<file path="config.mk">
export PLATFORM = asap7
export DESIGN_NAME = mag_window_stats
export DESIGN_NICKNAME = d
export VERILOG_FILES = /design/src/rtl/mag_stats_pkg.sv /design/src/rtl/mag_win_accum.sv /design/src/rtl/mag_window_stats.sv
export SDC_FILE = /design/constraint.sdc
export NUM_CORES = 1
export LEC_CHECK = 0
export BUFFER_PORTS_ARGS = -buffer_cell BUFx2_ASAP7_75t_R
export CAP_MARGIN = 5
export CORE_MARGIN = 1.5
export CORE_UTILIZATION = 40
export CORNER = BC
export CTS_CLUSTER_DIAMETER = 25
export CTS_CLUSTER_SIZE = 10
export DETAILED_ROUTE_END_ITERATION = 8
export SYNTH_ARGS = -nofsm -noshare
export SYNTH_HDL_FRONTEND = slang
export SYNTH_SLANG_ARGS = --single-unit
</file>
<file path="constraint.sdc">
# times in ps, capacitances in fF
create_clock -name clk -period 900 [get_ports clk]
set_clock_uncertainty 15 [all_clocks]
set_input_delay 90 -clock clk [delete_from_list [all_inputs] [get_ports clk]]
set_output_delay 90 -clock clk [all_outputs]
set_load 3 [all_outputs]
</file>
<file path="src/rtl/mag_stats_pkg.sv">
// Shared types and constants for the windowed magnitude statistics block:
// FSM states, window-length lookup, accumulator sizing and result-select codes.
package mag_stats_pkg;

    typedef enum logic [1:0] {
        IDLE  = 2'd0,
        ACCUM = 2'd1,
        DONE  = 2'd2
    } state_t;

    // Headroom bits above DATA_W so that a 64-sample sum cannot overflow.
    localparam int SUM_EXTRA_W = 6;
    // Sample counter must be able to hold 64.
    localparam int CNT_W = 7;

    localparam logic [1:0] OUT_MAX   = 2'd0;
    localparam logic [1:0] OUT_MIN   = 2'd1;
    localparam logic [1:0] OUT_AVG   = 2'd2;
    localparam logic [1:0] OUT_COUNT = 2'd3;

    function automatic logic [2:0] win_log2(input logic [1:0] sel);
        return 3'd3 + {1'b0, sel};
    endfunction

    function automatic logic [CNT_W-1:0] win_len(input logic [2:0] log2n);
        return CNT_W'(1) << log2n;
    endfunction

endpackage

</file>
<file path="src/rtl/mag_win_accum.sv">
// Per-window datapath: sample counter, running sum, running max and min.
// The *_next outputs already include the sample accepted this cycle.
module mag_win_accum
    import mag_stats_pkg::*;
#(
    parameter int DATA_W = 8
) (
    input  logic                          clk,
    input  logic                          rst_n,
    input  logic                          accept,
    input  logic                          first,
    input  logic [DATA_W-1:0]             sample,
    output logic [CNT_W-1:0]              cnt,
    output logic [DATA_W+SUM_EXTRA_W-1:0] sum_next,
    output logic [DATA_W-1:0]             max_next,
    output logic [DATA_W-1:0]             min_next
);
    localparam int SUM_W = DATA_W + SUM_EXTRA_W;

    logic [CNT_W-1:0]  cnt_reg;
    logic [SUM_W-1:0]  sum_reg;
    logic [DATA_W-1:0] max_reg;
    logic [DATA_W-1:0] min_reg;

    // The first sample of a window replaces, rather than merges with, old state.
    always_comb begin
        sum_next = SUM_W'(sample);
        max_next = sample;
        min_next = sample;
        if (!first) begin
            sum_next = sum_reg + SUM_W'(sample);
            max_next = (sample > max_reg) ? sample : max_reg;
            min_next = (sample < min_reg) ? sample : min_reg;
        end
    end

    always_ff @(posedge clk or negedge rst_n) begin
        if (!rst_n) begin
            cnt_reg <= '0;
            sum_reg <= '0;
            max_reg <= '0;
            min_reg <= '0;
        end else if (accept) begin
            cnt_reg <= first ? CNT_W'(1) : cnt_reg + CNT_W'(1);
            sum_reg <= sum_next;
            max_reg <= max_next;
            min_reg <= min_next;
        end
    end

    assign cnt = cnt_reg;

endmodule

</file>
<file path="src/rtl/mag_window_stats.sv">
// Windowed max/min/average/count of a magnitude stream with selectable window.
// Optional hysteresis alarm on the window maximum: define MAG_ALARM_EN.
module mag_window_stats
    import mag_stats_pkg::*;
#(
    parameter int DATA_W   = 8,
    parameter int ALARM_HI = 200,
    parameter int ALARM_LO = 150
) (
    input  logic              clk,
    input  logic              rst_n,
    input  logic              ena,
    input  logic [DATA_W-1:0] mag_in,
    input  logic              mag_valid,
    input  logic [1:0]        win_sel,
    input  logic [1:0]        out_sel,
    output logic [DATA_W-1:0] res_out,
    output logic              res_valid,
    output logic              busy,
    output logic              alarm
);
    localparam int SUM_W = DATA_W + SUM_EXTRA_W;

    state_t            state_reg;
    logic [2:0]        log2n_reg;
    logic [DATA_W-1:0] max_reg;
    logic [DATA_W-1:0] min_reg;
    logic [DATA_W-1:0] avg_reg;
    logic [7:0]        win_cnt_reg;
    logic              res_valid_reg;

    logic              accept;
    logic              first;
    logic              complete;
    logic [CNT_W-1:0]  cnt;
    logic [SUM_W-1:0]  sum_next;
    logic [DATA_W-1:0] max_next;
    logic [DATA_W-1:0] min_next;

    assign accept   = ena & mag_valid;
    // Any sample accepted outside ACCUM (including in DONE) opens a new window.
    assign first    = (state_reg != ACCUM);
    assign complete = accept && !first && (cnt + CNT_W'(1) == win_len(log2n_reg));

    mag_win_accum #(
        .DATA_W (DATA_W)
    ) u_accum (
        .clk      (clk),
        .rst_n    (rst_n),
        .accept   (accept),
        .first    (first),
        .sample   (mag_in),
        .cnt      (cnt),
        .sum_next (sum_next),
        .max_next (max_next),
        .min_next (min_next)
    );

    always_ff @(posedge clk or negedge rst_n) begin
        if (!rst_n) begin
            state_reg     <= IDLE;
            log2n_reg     <= '0;
            max_reg       <= '0;
            min_reg       <= '0;
            avg_reg       <= '0;
            win_cnt_reg   <= '0;
            res_valid_reg <= 1'b0;
        end else if (ena) begin
            res_valid_reg <= 1'b0;
            if (accept && first)
                log2n_reg <= win_log2(win_sel);
            unique case (state_reg)
                IDLE: begin
                    if (accept)
                        state_reg <= ACCUM;
                end
                ACCUM: begin
                    if (complete) begin
                        state_reg     <= DONE;
                        res_valid_reg <= 1'b1;
                        max_reg       <= max_next;
                        min_reg       <= min_next;
                        avg_reg       <= DATA_W'(sum_next >> log2n_reg);
                        win_cnt_reg   <= win_cnt_reg + 8'd1;
                    end
                end
                DONE: begin
                    state_reg <= accept ? ACCUM : IDLE;
                end
                default: begin
                    state_reg <= IDLE;
                end
            endcase
        end
    end

    always_comb begin
        res_out = max_reg;
        unique case (out_sel)
            OUT_MAX:   res_out = max_reg;
            OUT_MIN:   res_out = min_reg;
            OUT_AVG:   res_out = avg_reg;
            OUT_COUNT: res_out = DATA_W'(win_cnt_reg);
            default:   res_out = max_reg;
        endcase
    end

    assign res_valid = res_valid_reg;
    assign busy      = (state_reg == ACCUM);

`ifdef MAG_ALARM_EN
    localparam logic [DATA_W-1:0] HI_TH = DATA_W'(ALARM_HI);
    localparam logic [DATA_W-1:0] LO_TH = DATA_W'(ALARM_LO);

    logic alarm_reg;

    // Evaluated on the completing sample so it changes together with res_valid.
    always_ff @(posedge clk or negedge rst_n) begin
        if (!rst_n) begin
            alarm_reg <= 1'b0;
        end else if (ena && complete) begin
            if (max_next >= HI_TH)
                alarm_reg <= 1'b1;
            else if (max_next <= LO_TH)
                alarm_reg <= 1'b0;
        end
    end

    assign alarm = alarm_reg;
`else
    assign alarm = 1'b0;
`endif

endmodule

</file>
=== Word level (Yosys, flattened, before mapping) ===
Cells that the tools add are included.

* Add/sub/neg operators: 4
* Magnitude comparators: 2
* Eq/ne operators: 9
* Shifts and indexed selects: 2
* Muxes and demuxes: 13
* Bitwise gates (word level): 1
* Reduce and logical (&&, ||, !) cells: 9

{| class="wikitable"
|+ Operators with widths
! cell !! count
|-
| two-way mux 8 bit || 4
|-
| one-hot mux 8 bit (4 select lines) || 1
|-
| adder 14 x 8 -> 14 bit || 1
|-
| two-way mux 14 bit || 1
|-
| right shift 14 x 3 -> 8 bit || 1
|-
| adder 8 x 1 -> 8 bit (second input constant) || 1
|-
| > comparator 8 bit || 1
|-
| less-than comparator 8 bit || 1
|-
| adder 7 x 1 -> 7 bit (second input constant) || 1
|-
| equality test 7 bit || 1
|-
| two-way mux 7 bit || 1
|-
| left shift 1 x 3 -> 7 bit (first input constant) || 1
|-
| equality test 2 bit (second input constant) || 3
|-
| one-hot mux 2 bit (3 select lines) || 1
|-
| AND reduction 3 bit || 2
|-
| equality test 2 x 1 -> 1 bit (second input constant) || 2
|-
| zero test 2 bit || 2
|-
| two-way mux 2 bit || 2
|-
| != test 2 x 1 -> 1 bit (second input constant) || 2
|-
| adder 2 x 2 -> 3 bit (first input constant) || 1
|-
| logical AND 1 bit || 3
|-
| two-way mux 1 bit || 3
|-
| != test 2 bit (second input constant) || 1
|-
| AND reduction 2 bit || 1
|-
| other kinds (2) || 2
|}

* Flip-flop bits (word level): 75
* Logic and storage cells: 51

=== Logic depth before layout (Yosys ltp) ===
Gate-level depths: netlist of run 1.

* Depth after elaboration: 6
* Mapped depth: 13
* Gate-level depth less buffers: 12

=== By module ===
From an unflattened synthesis of run 1, not the netlist that was laid out.

* Cell total of the unflattened synthesis: 689
* Area total of the unflattened synthesis: 90.556 sq um

{| class="wikitable"
|+ Modules (own cells, without submodules)
! module !! instances !! cells an instance !! area an instance (sq um) !! seq. area each (sq um)
|-
| mag_win_accum || 1 || 353 || 45.460 || 14.026
|-
| mag_window_stats || 1 || 336 || 45.096 || 14.405
|}

=== Worst setup path after synthesis of run 1 ===
No wires, ideal clock.

* Path kind: input port to flip-flop
* Start: in mag_in[0]
* End: reg avg_reg[4]
* Data arrival time: 343.9 ps
* Path slack: 535.1 ps
* Cell stages on the path: 13
* Buffers on the path: 2
* Cells stage by stage: BUFx2 AND2x2 FAx1 INVx1 MAJx2 AOI21x1 OA211x2 BUFx3 XNOR2x1 OA211x2 AND2x2 OR4x1 OA211x2

* Cells in the longest elaborated chain, start to end: 3

{| class="wikitable"
|+ RTL lines
! what !! line !! text
|-
| from (decl) || mag_window_stats.sv:13 || <nowiki>input logic [DATA_W-1:0] mag_in,</nowiki>
|-
| adder 14 x 8 -> 14 bit || mag_win_accum.sv:31 || <nowiki>sum_next = sum_reg + SUM_W'(sample);</nowiki>
|-
| two-way mux 14 bit * || mag_win_accum.sv:30 || <nowiki>if (!first) begin</nowiki>
|-
| right shift 14 x 3 -> 8 bit * || mag_window_stats.sv:83 || <nowiki>avg_reg <= DATA_W'(sum_next >> log2n_reg);</nowiki>
|-
| to (signal assigned) || mag_window_stats.sv:83 ||
|-
| to (decl) || mag_window_stats.sv:28 || <nowiki>logic [DATA_W-1:0] avg_reg;</nowiki>
|}

Every way passes the cells marked *; elsewhere a longest branch is shown, timed or not.
A chain may end at the register's enable or synchronous reset.

=== Final worst setup path of run 1 ===
* Start: reg state_reg[0]
* End: out busy

* Cells in the longest elaborated chain, start to end: 1

{| class="wikitable"
|+ RTL lines
! what !! line !! text
|-
| from (decl) || mag_window_stats.sv:24 || <nowiki>state_t state_reg;</nowiki>
|-
| from (signal assigned) || mag_window_stats.sv:88 || <nowiki>state_reg <= accept ? ACCUM : IDLE;</nowiki>
|-
| equality test 2 x 1 -> 1 bit || mag_window_stats.sv:109 || <nowiki>assign busy = (state_reg == ACCUM);</nowiki>
|-
| to (decl) || mag_window_stats.sv:19 || <nowiki>output logic busy,</nowiki>
|}

Every way passes these cells.

==> results of run 1 <==
==> path summary, 6_finish.rpt <==
kind,end,slack (ps),cells past startpoint,start
worst max-delay path,busy,471,4,state_reg[0]$_DFFE_PN0P_
worst min-delay path,res_valid$_DFFE_PN0P_,24,1,res_valid$_DFFE_PN0P_
worst max register to register,win_cnt_reg[7]$_DFFE_PN0P_,488,8,log2n_reg[1]$_DFFE_PN0P_
worst min register to register,res_valid$_DFFE_PN0P_,24,1,res_valid$_DFFE_PN0P_
max in group asynchronous,u_accum.min_reg[3]$_DFFE_PN0P_,743,2,rst_n
min in group asynchronous,u_accum.cnt[0]$_DFFE_PN0P_,36,1,rst_n
==> metal layers <==
metal | part of all wire, % | GRT usage [%] | wire, um
M3 | 50 | 14.4 | 898
M2 | 41 | 17.2 | 735
M6 | 0 | 0 | 0
M4 | 7.6 | 1.74 | 137
M5 | 1.3 | 1.34 | 24
M7 | 0 | 0 | 0
==> placed cells by master, fill, tap and decap left out, types with 11 or more instances in the layout <==
master	count
AO22x1	11
AO21x1	65
BUFx2	25
AND3x1	23
OA21x2	37
AOI21x1	11
TIEHIx1	75
DFFASRHQNx1	75
INVx1	63
OAI21x1	17
XNOR2x2	20
OA211x2	29
AND2x2	28
NOR2x1	32
OR3x1	35
NAND2x1	55
==> area by class of cell <==
| class | count | area [um^2] |
|---|---|---|
| well taps | 106 | 3.09 |
| inverters | 65 | 2.87 |
| fillers | 1087 | 116 |
| flip-flops and latches | 75 | 28.4 |
| clock inverters | 7 | 1.39 |
| tie cells | 76 | 3.32 |
| multi-input cells | 453 | 48.5 |
| repair buffers | 26 | 1.91 |
| clock buffers | 9 | 0.919 |
==> cells in the mapped netlist (all sizes together) <==
cell type   n
AO32        6
XOR2        4
AND4        7
TIEHI       1
AO221       6
AOI221      3
OR4         7
FA          1
AOI21      11
NOR2       32
OA222       1
BUF        44
OR3        35
OR2        10
INV        65
AO211       4
TIELO       1
DFFASRHQN  75
AND5        1
XNOR2      22
AND3       23
OAI22       5
AO22       11
OA211      29
AO21       65
NOR3        4
NAND2      56
OR5         5
OA21       37
OAI21      17
AOI22       6
MAJ         8
AND2       28
AOI211      7
OA22        2
==> through the flow <==
stage | total power [W] | hold WS, ps | util [%] | std cells | setup slack, ps
after CTS | 0.000871 | 23.8 | 43.8 | 817 | 479
final | 0.000872 | 24.0 | 43.8 | 817 | 471
after global routing | 0.000903 | 24.5 | 43.8 | 817 | 460
after detailed placement | 0.000784 | 23.7 | 42.7 | 801 | 502
after floorplan | 0.000738 | 22.0 | - | 713 | 535
after global placement | 0.000780 | 23.7 | 42.7 | 801 | 505
==> power by group through the flow <==
stage          combinational, W  sequential (W)  clock [W]
6_report               0.000516        0.000267  0.0000892
5_1_grt                0.000538        0.000271  0.0000940
4_1_cts                0.000514        0.000267  0.0000905
3_5_place_dp           0.000513        0.000271          0
3_3_place_gp           0.000510        0.000269          0
2_1_floorplan          0.000498        0.000240          0
==> cells by family (layout without fill, tap and decap cells) <==
logic type / Yosys count / count (layout) / synth area share (%)
xor gates and xnor gates: 26 / 26 / 5.07
adders and majority gates: 9 / 9 / 1.50
other: 2 / 76 / 0.105
AOI/OAI and AO/OA: 210 / 210 / 28.8
and+or+nand+nor: 208 / 208 / 22.9
buffers and inverters: 109 / 107 / 7.56
DFF: 75 / 75 / 34.1
==> results.txt, run 1 <==
Vert. Die Dim: 17.4 um
Top Ports: 27
Cells after Synth: 639
logic gate share of total power: 59.1%
critical path startpoint category: flop
DR WL/cell: 2.20 um
antenna-violating nets left: 0
Root Buffer: BUFx4
minimum clock period: 429 ps
Synth top area share: 34.1%
CTS H-tree lvls: 3
Pleak: 45.5 nW
drt first pass iters: 3
GPL Wtd Cong: 0.547
WS Path Type: flop to output port
initial detailed-routing violation count: 130
Clock Power Share: 10.2%
Sw Pwr: 0.000395 W
status: finished, final reports clean
crit path DAT: 324 ps
hold crit path type: flop to flop
Slowest Stage Delay on Critical Path: 71 ps
Switching Share: 45.3%
Final Max Slew Viols: 0
cts bufs inserted: 9
Clock Latency Late Sink: 50 ps
Distinct cells, synth: 43
DR DRC count: 0
Detail Placement HPWL: 1310 um
CTS tree: built
Overflow after GRT: 0
Clock Path Buffers: 2
Seq/Total Area, Yosys: 34.1%
max cap viols: 0
fraction of layout cells with a size suffix above 1: 26.4%
Die W: 17.4 um
first-pass GRT wire length: 2810 um
Peak Freq: 2330 MHz
Synth Cell Area: 83.3 um^2
vias post-DR: 6085
vias in the first global route: 5417
largest net degree at the start of global routing: 47
Ys Warns: 1
Core ar.: 206 um^2
Final setup viols: 0
critical path endpoint category: output port
Required @ worst endpoint: 795 ps
# rows: 53
dpl cell area: 88.2 um^2
gr usage total: 7.14%
internal power: 0.000476 W
Seq pwr share: 30.6%
Initial Util: 40.4%
Worst Path Buf+Inv: 3
post-route cell area: 90.5 um^2
Peak VDD IR: 0.00199 V
crit-path leading delay family: buffers and inverters
IO buf count: 25
Least-Margin Pin Slew: 151 ps
cell repeated most along the worst path: INVx1
Clk pin slew, worst setup/hold paths: 21 ps
nets@finish: 723
dominant cell type by area after synthesis: DFFASRHQNx1
setup TNS: 0 ps
Syn Area/Cell: 0.130 um^2
# clock sinks: 75
area grow syn2layout: 8.54%
die area: 304 um^2
synth top area cells: DFFASRHQNx1, AO21x1, NAND2x1
Antenna diodes: 0
FF+latch count, synth: 75
pwr dens: 9640 nW/um^2
# hold bufs at CTS: 0
Max transition margin: 52.7%
Hold Vio Cnt, Final: 0
Post-CTS Setup Inserts: 0
vias per cell: 7.45
RSZ-0062 raised after global routing: no
Largest register FFs: 14
Final Cycle Share: 47.6%
CP max FO: 23
Slowest cell on crit path: INVx1
Post-CTS Resized: 0
Post-Route WL: 1800 um
worst-path cell chain: INVx1, NAND2x1, INVx1, BUFx2
Note: power is estimated with default switching activity, not from simulation.
==> run 2, diff against run 1 <==
Clock period 900 ps to 410 ps, I/O delays scaled along.
==> run 2 against run 1 <==
Net effect:
- design area grew 0.23%
- flip-flop and latch count is the same
- setup slack lost 400 ps
- sequential share of layout area shrank 0.071 points
- die area is the same
- non-clock buffer count grew 11
- core utilization grew 0.099 points
- clock power grew 110%
- first-iteration DRC count grew 12%
- routed wire length grew 0.67%
- clock-buffer cell count grew 2
- register-to-register slack lost 420 ps
- critical path type is now flop to flop
- critical endpoint is now avg_reg[0]$_DFFE_PN0P_
- largest cell class unchanged
==> results.txt, run 2 (synthesis gave the netlist of run 1 again) <==
Initial Util: 40.4%
Fillers: 1085
Root Buffer: BUFx4
post-route cell area: 90.7 um^2
hold crit path type: primary input to flop
pwr dens: 21100 nW/um^2
Max transition margin: 43.0%
final core utilization: 43.9%
vias in the first global route: 5480
fraction of layout cells with a size suffix above 1: 27.6%
Hold Vio Cnt, Final: 0
minimum clock period: 342 ps
Hold Crit Depth: 2
dpl cell area: 88.7 um^2
critical path endpoint category: flop
Clk pin slew, worst setup/hold paths: 19 ps
gr usage total: 7.25%
max cap viols: 0
Final setup viols: 0
Post-CTS Resized: 0
critical path startpoint category: flop
IO buf count: 25
Clock Latency Late Sink: 49 ps
DR WL/cell: 2.18 um
# hold bufs at CTS: 4
drt first pass iters: 4
Overflow after GRT: 0
setup TNS: 0 ps
CTS tree: built
Antenna diodes: 0
Vert. Die Dim: 17.4 um
# rows: 53
Required @ worst endpoint: 439 ps
Post-Route WL: 1810 um
CP max FO: 45
status: finished, final reports clean
Clock Path Buffers: 2
worst r2r path cells: 8
cts bufs inserted: 9
vias per cell: 7.39
Die W: 17.4 um
first-pass GRT wire length: 2840 um
most frequent cells in the layout: DFFASRHQNx1, TIEHIx1, AO21x1
largest net degree at the start of global routing: 52
Pleak: 46.1 nW
Peak VDD IR: 0.00454 V
CTS H-tree lvls: 3
die area: 304 um^2
# clock sinks: 75
Hold EP: u_accum.max_reg[7]$_DFFE_PN0P_
Reg-to-Reg End: avg_reg[0]$_DFFE_PN0P_
Top Ports: 27
Least-Margin Pin Slew: 183 ps
initial detailed-routing violation count: 146
Core ar.: 206 um^2
crit path DAT: 371 ps
Detail Placement HPWL: 1320 um
Peak Freq: 2920 MHz
vias post-DR: 6123
Final Max Slew Viols: 0
nets@finish: 734
area grow syn2layout: 8.78%
WS Path Type: flop to flop
DR DRC count: 0
hold path start: mag_in[7]
reg2reg setup slack: 68 ps
worst reg2reg path startpoint: u_accum.cnt[0]$_DFFE_PN0P_
GPL Wtd Cong: 0.568
Post-CTS Setup Inserts: 0
Final Cycle Share: 83.5%
RSZ-0062 raised after global routing: no
Largest register FFs: 14
antenna-violating nets left: 0
[run 2: worst max-delay path by stage]
stage,start,to,slack (ps),cells past startpoint
after detailed placement,u_accum.cnt[0]$_DFFE_PN0P_,avg_reg[0]$_DFFE_PN0P_,71,8
after CTS,u_accum.cnt[0]$_DFFE_PN0P_,avg_reg[0]$_DFFE_PN0P_,67,8
final,u_accum.cnt[0]$_DFFE_PN0P_,avg_reg[0]$_DFFE_PN0P_,68,8
after global placement,u_accum.cnt[0]$_DFFE_PN0P_,avg_reg[0]$_DFFE_PN0P_,76,8
after global routing,u_accum.cnt[0]$_DFFE_PN0P_,avg_reg[0]$_DFFE_PN0P_,58,8
after floorplan,mag_in[0],avg_reg[4]$_DFFE_PN0P_,94,13
[run 2: power by group]
part / switching, W / internal (W)
Combinational: 0.000598 / 0.000563
Clock: 0.000110 / 0.0000747
Sequential: 0.000147 / 0.000422
Total: 0.000855 / 0.00106
[run 2: worst max-delay path, stage by stage, from the launching register on]
cell	delay (ps)
DFFASRHQNx1	73
OR5x1	49
OR2x2	25
XNOR2x2	21
AND4x2	32
NAND2x2	8
BUFx3	39
OR5x1	41
OA211x2	26
[run 2: layout make-up]
cell class                      count  area (um^2)  area share, %
Inverter                           65         2.87           3.17
Tap cell                          106         3.09           3.41
Tie cell                           76         3.32           3.67
Clock buffer                       11         1.17           1.29
Sequential cell                    75         28.4           31.4
Clock inverter                      5        0.452          0.499
Timing Repair Buffer               37         2.80           3.09
Multi-Input combinational cell    453         48.5           53.5
[run 2: per-stage QoR]
step           hold WS [ps]  std cells  setup slack [ps]  total power [W]
2_1_floorplan          9.10        713              94.1          0.00162
3_3_place_gp           26.1        807              75.6          0.00172
3_5_place_dp           26.2        807              71.4          0.00173
4_1_cts               0.283        827              67.3          0.00192
5_1_grt               0.836        828              57.7          0.00199
6_report               2.62        828              67.6          0.00191
[run 2: metal layers]
layer  up-vias  routed length (um)  GRT usage (%)  part of all wire, %
M1        2303                   -              -                    -
M2        3488                 726           17.3                   40
M3         306                 909           14.7                   50
M4          26                 144           1.75                  8.0
M5           0                  27           1.53                  1.5
M6           0                   0              0                    0
M7           -                   0              0                    0
==> run 3, diff against run 2 <==
Clock period 410 ps to 350 ps, I/O delays scaled along.
==> run 3 against run 2 <==
Net effect:
- routed wire length is 1.1% lower
- combinational power is 19% higher
- maximum frequency is 4.4% higher
- global-route usage is 0.11 points lower
- clock power is 29% higher
- via count is 1.1% higher
- critical path type unchanged
- critical endpoint is now avg_reg[7]$_DFFE_PN0P_
==> results.txt, run 3 (synthesis gave the netlist of run 1 again) <==
WL M2: 752 um
Clock Power Share: 10.4%
CTS tree: built
GPL Wtd Cong: 0.554
pre-CTS setup slack: 26.8 ps
CP max FO: 9
setup TNS: 0 ps
Root Buffer: BUFx4
logic gate share of total power: 60.7%
first-pass GRT wire length: 2810 um
nets@finish: 753
Final Cycle Share: 93.7%
vias post-DR: 6188
Die W: 17.4 um
Least-Margin Pin Slew: 139 ps
area of the multi-input gates: 48.5 um^2
# rows: 53
Max transition margin: 56.7%
area grow syn2layout: 11.7%
worst reg2reg path startpoint: u_accum.sum_reg[0]$_DFFE_PN0P_
critical path endpoint category: flop
Reg area: 28.4 um^2
status: finished, final reports clean
Top Ports: 27
CTS H-tree lvls: 3
max cap viols: 0
WS Path Type: flop to flop
Post-CTS Setup Inserts: 0
Required @ worst endpoint: 370 ps
cts bufs inserted: 9
initial detailed-routing violation count: 183
DR WL/cell: 2.11 um
worst r2r path cells: 12
Sw Pwr: 0.00101 W
wire length on M4: 122 um
gr usage total: 7.14%
dpl cell area: 89.7 um^2
RSZ-0062 raised after global routing: no
DR DRC count: 0
Peak Freq: 3050 MHz
Fillers: 1120
Antenna diodes: 0
Reg-to-Reg End: avg_reg[7]$_DFFE_PN0P_
hold crit path type: primary input to async pin
critical path startpoint category: flop
crit path DAT: 348 ps
Seq pwr share: 28.8%
Largest register FFs: 14
Clock Latency Late Sink: 50 ps
Core ar.: 206 um^2
Vert. Die Dim: 17.4 um
worst-path cell chain: INVx1, AND2x2, FAx1, INVx1, MAJx2, AOI21x1, OA211x2, OR2x2, XNOR2x2, AO21x1, AO32x1, AOI21x1
post-route cell area: 93.1 um^2
Overflow after GRT: 0
minimum clock period: 328 ps
Detail Placement HPWL: 1320 um
fraction of layout cells with a size suffix above 1: 29.4%
drt first pass iters: 4
internal power: 0.00126 W
Pleak: 47.7 nW
reg2reg setup slack: 22 ps
Peak VDD IR: 0.00456 V
die area: 304 um^2
vias in the first global route: 5530
pwr dens: 24400 nW/um^2
most frequent cells in the layout: DFFASRHQNx1, TIEHIx1, AO21x1
Final Max Slew Viols: 0
largest net degree at the start of global routing: 46
vias per cell: 7.31
antenna-violating nets left: 0
# clock sinks: 75
Switching Share: 44.5%
Initial Util: 40.4%
Slowest Stage Delay on Critical Path: 55 ps
IO buf count: 25
Clk pin slew, worst setup/hold paths: 22 ps
Post-Route WL: 1790 um
Hold Vio Cnt, Final: 0
fin worst setup slack: 22.0 ps
routed wl M3: 885 um
Final setup viols: 0
Clock Path Buffers: 2
Slowest cell on crit path: DFFASRHQNx1
-- run 3: changes by cell type in the layout (fill, tap and decap cells not counted), sizes merged --
cell     change
INV          -2
BUF         +18
CKINVDC      +3
-- run 3: per-layer routing --
metal / share of wire [%] / GRT usage, % / vias up
M6: 0 / 0 / 0
M5: 1.6 / 1.66 / 0
M1: - / - / 2340
M2: 42 / 17.5 / 3532
M7: 0 / 0 / -
M4: 6.8 / 1.33 / 27
M3: 49 / 14.2 / 289
-- run 3: worst max path at each step --
stage                                   to                            from  cells past startpoint  slack [ps]
floorplan           avg_reg[4]$_DFFE_PN0P_  u_accum.sum_reg[0]$_DFFE_PN0P_                     13          35
global placement    avg_reg[4]$_DFFE_PN0P_  u_accum.sum_reg[0]$_DFFE_PN0P_                     12          30
detailed placement  avg_reg[4]$_DFFE_PN0P_  u_accum.sum_reg[0]$_DFFE_PN0P_                     12          27
CTS                 avg_reg[4]$_DFFE_PN0P_  u_accum.sum_reg[0]$_DFFE_PN0P_                     12          23
global route        avg_reg[4]$_DFFE_PN0P_  u_accum.sum_reg[0]$_DFFE_PN0P_                     12          12
finish              avg_reg[7]$_DFFE_PN0P_  u_accum.sum_reg[0]$_DFFE_PN0P_                     12          22
-- run 3: metrics by stage --
stage,cells,total power (W),hold WS [ps],utilization (%)
2_1_floorplan,713,0.00190,3.10,-
3_3_place_gp,817,0.00203,23.6,43.5
3_5_place_dp,817,0.00204,23.7,43.5
4_1_cts,847,0.00228,0.802,45.1
5_1_grt,847,0.00236,1.05,45.1
6_report,847,0.00228,0.687,45.1
-- run 3: worst max-delay path, delay by kind of cell (launching register included) --
kind,cells,cell delay [ps]
flip-flops,1,55
AO/OA/AOI/OAI,5,101
AND/OR/NAND/NOR,2,43
XOR/XNOR,1,29
adder cells (fa/ha/maj),2,43
buffers and inverters,2,26
-- run 3: area by class of cell --
| class | instances | share of cell area, % |
|---|---|---|
| tie | 76 | 3.57 |
| clock inverter | 6 | 1.36 |
| clock buffer | 10 | 1.24 |
| tap | 106 | 3.32 |
| inverter | 65 | 3.08 |
| multi-input combinational | 453 | 52.1 |
| sequential | 75 | 30.5 |
| timing repair buffer | 56 | 4.78 |
-- run 3: repair_timing --
| item | CTS | global route |
|---|---|---|
| endpoints found under the hold margin | 53 | 0 |
| hold buffers | 14 | 0 |
| resized for setup | 0 | 0 |
-- run 3: power by group through the flow --
stage / sequential, W / clock, W / combinational (W)
floorplan: 0.000617 / 0 / 0.00128
global placement: 0.000665 / 0 / 0.00137
detailed placement: 0.000667 / 0 / 0.00137
CTS: 0.000657 / 0.000241 / 0.00138
global route: 0.000668 / 0.000252 / 0.00144
finish: 0.000657 / 0.000237 / 0.00138
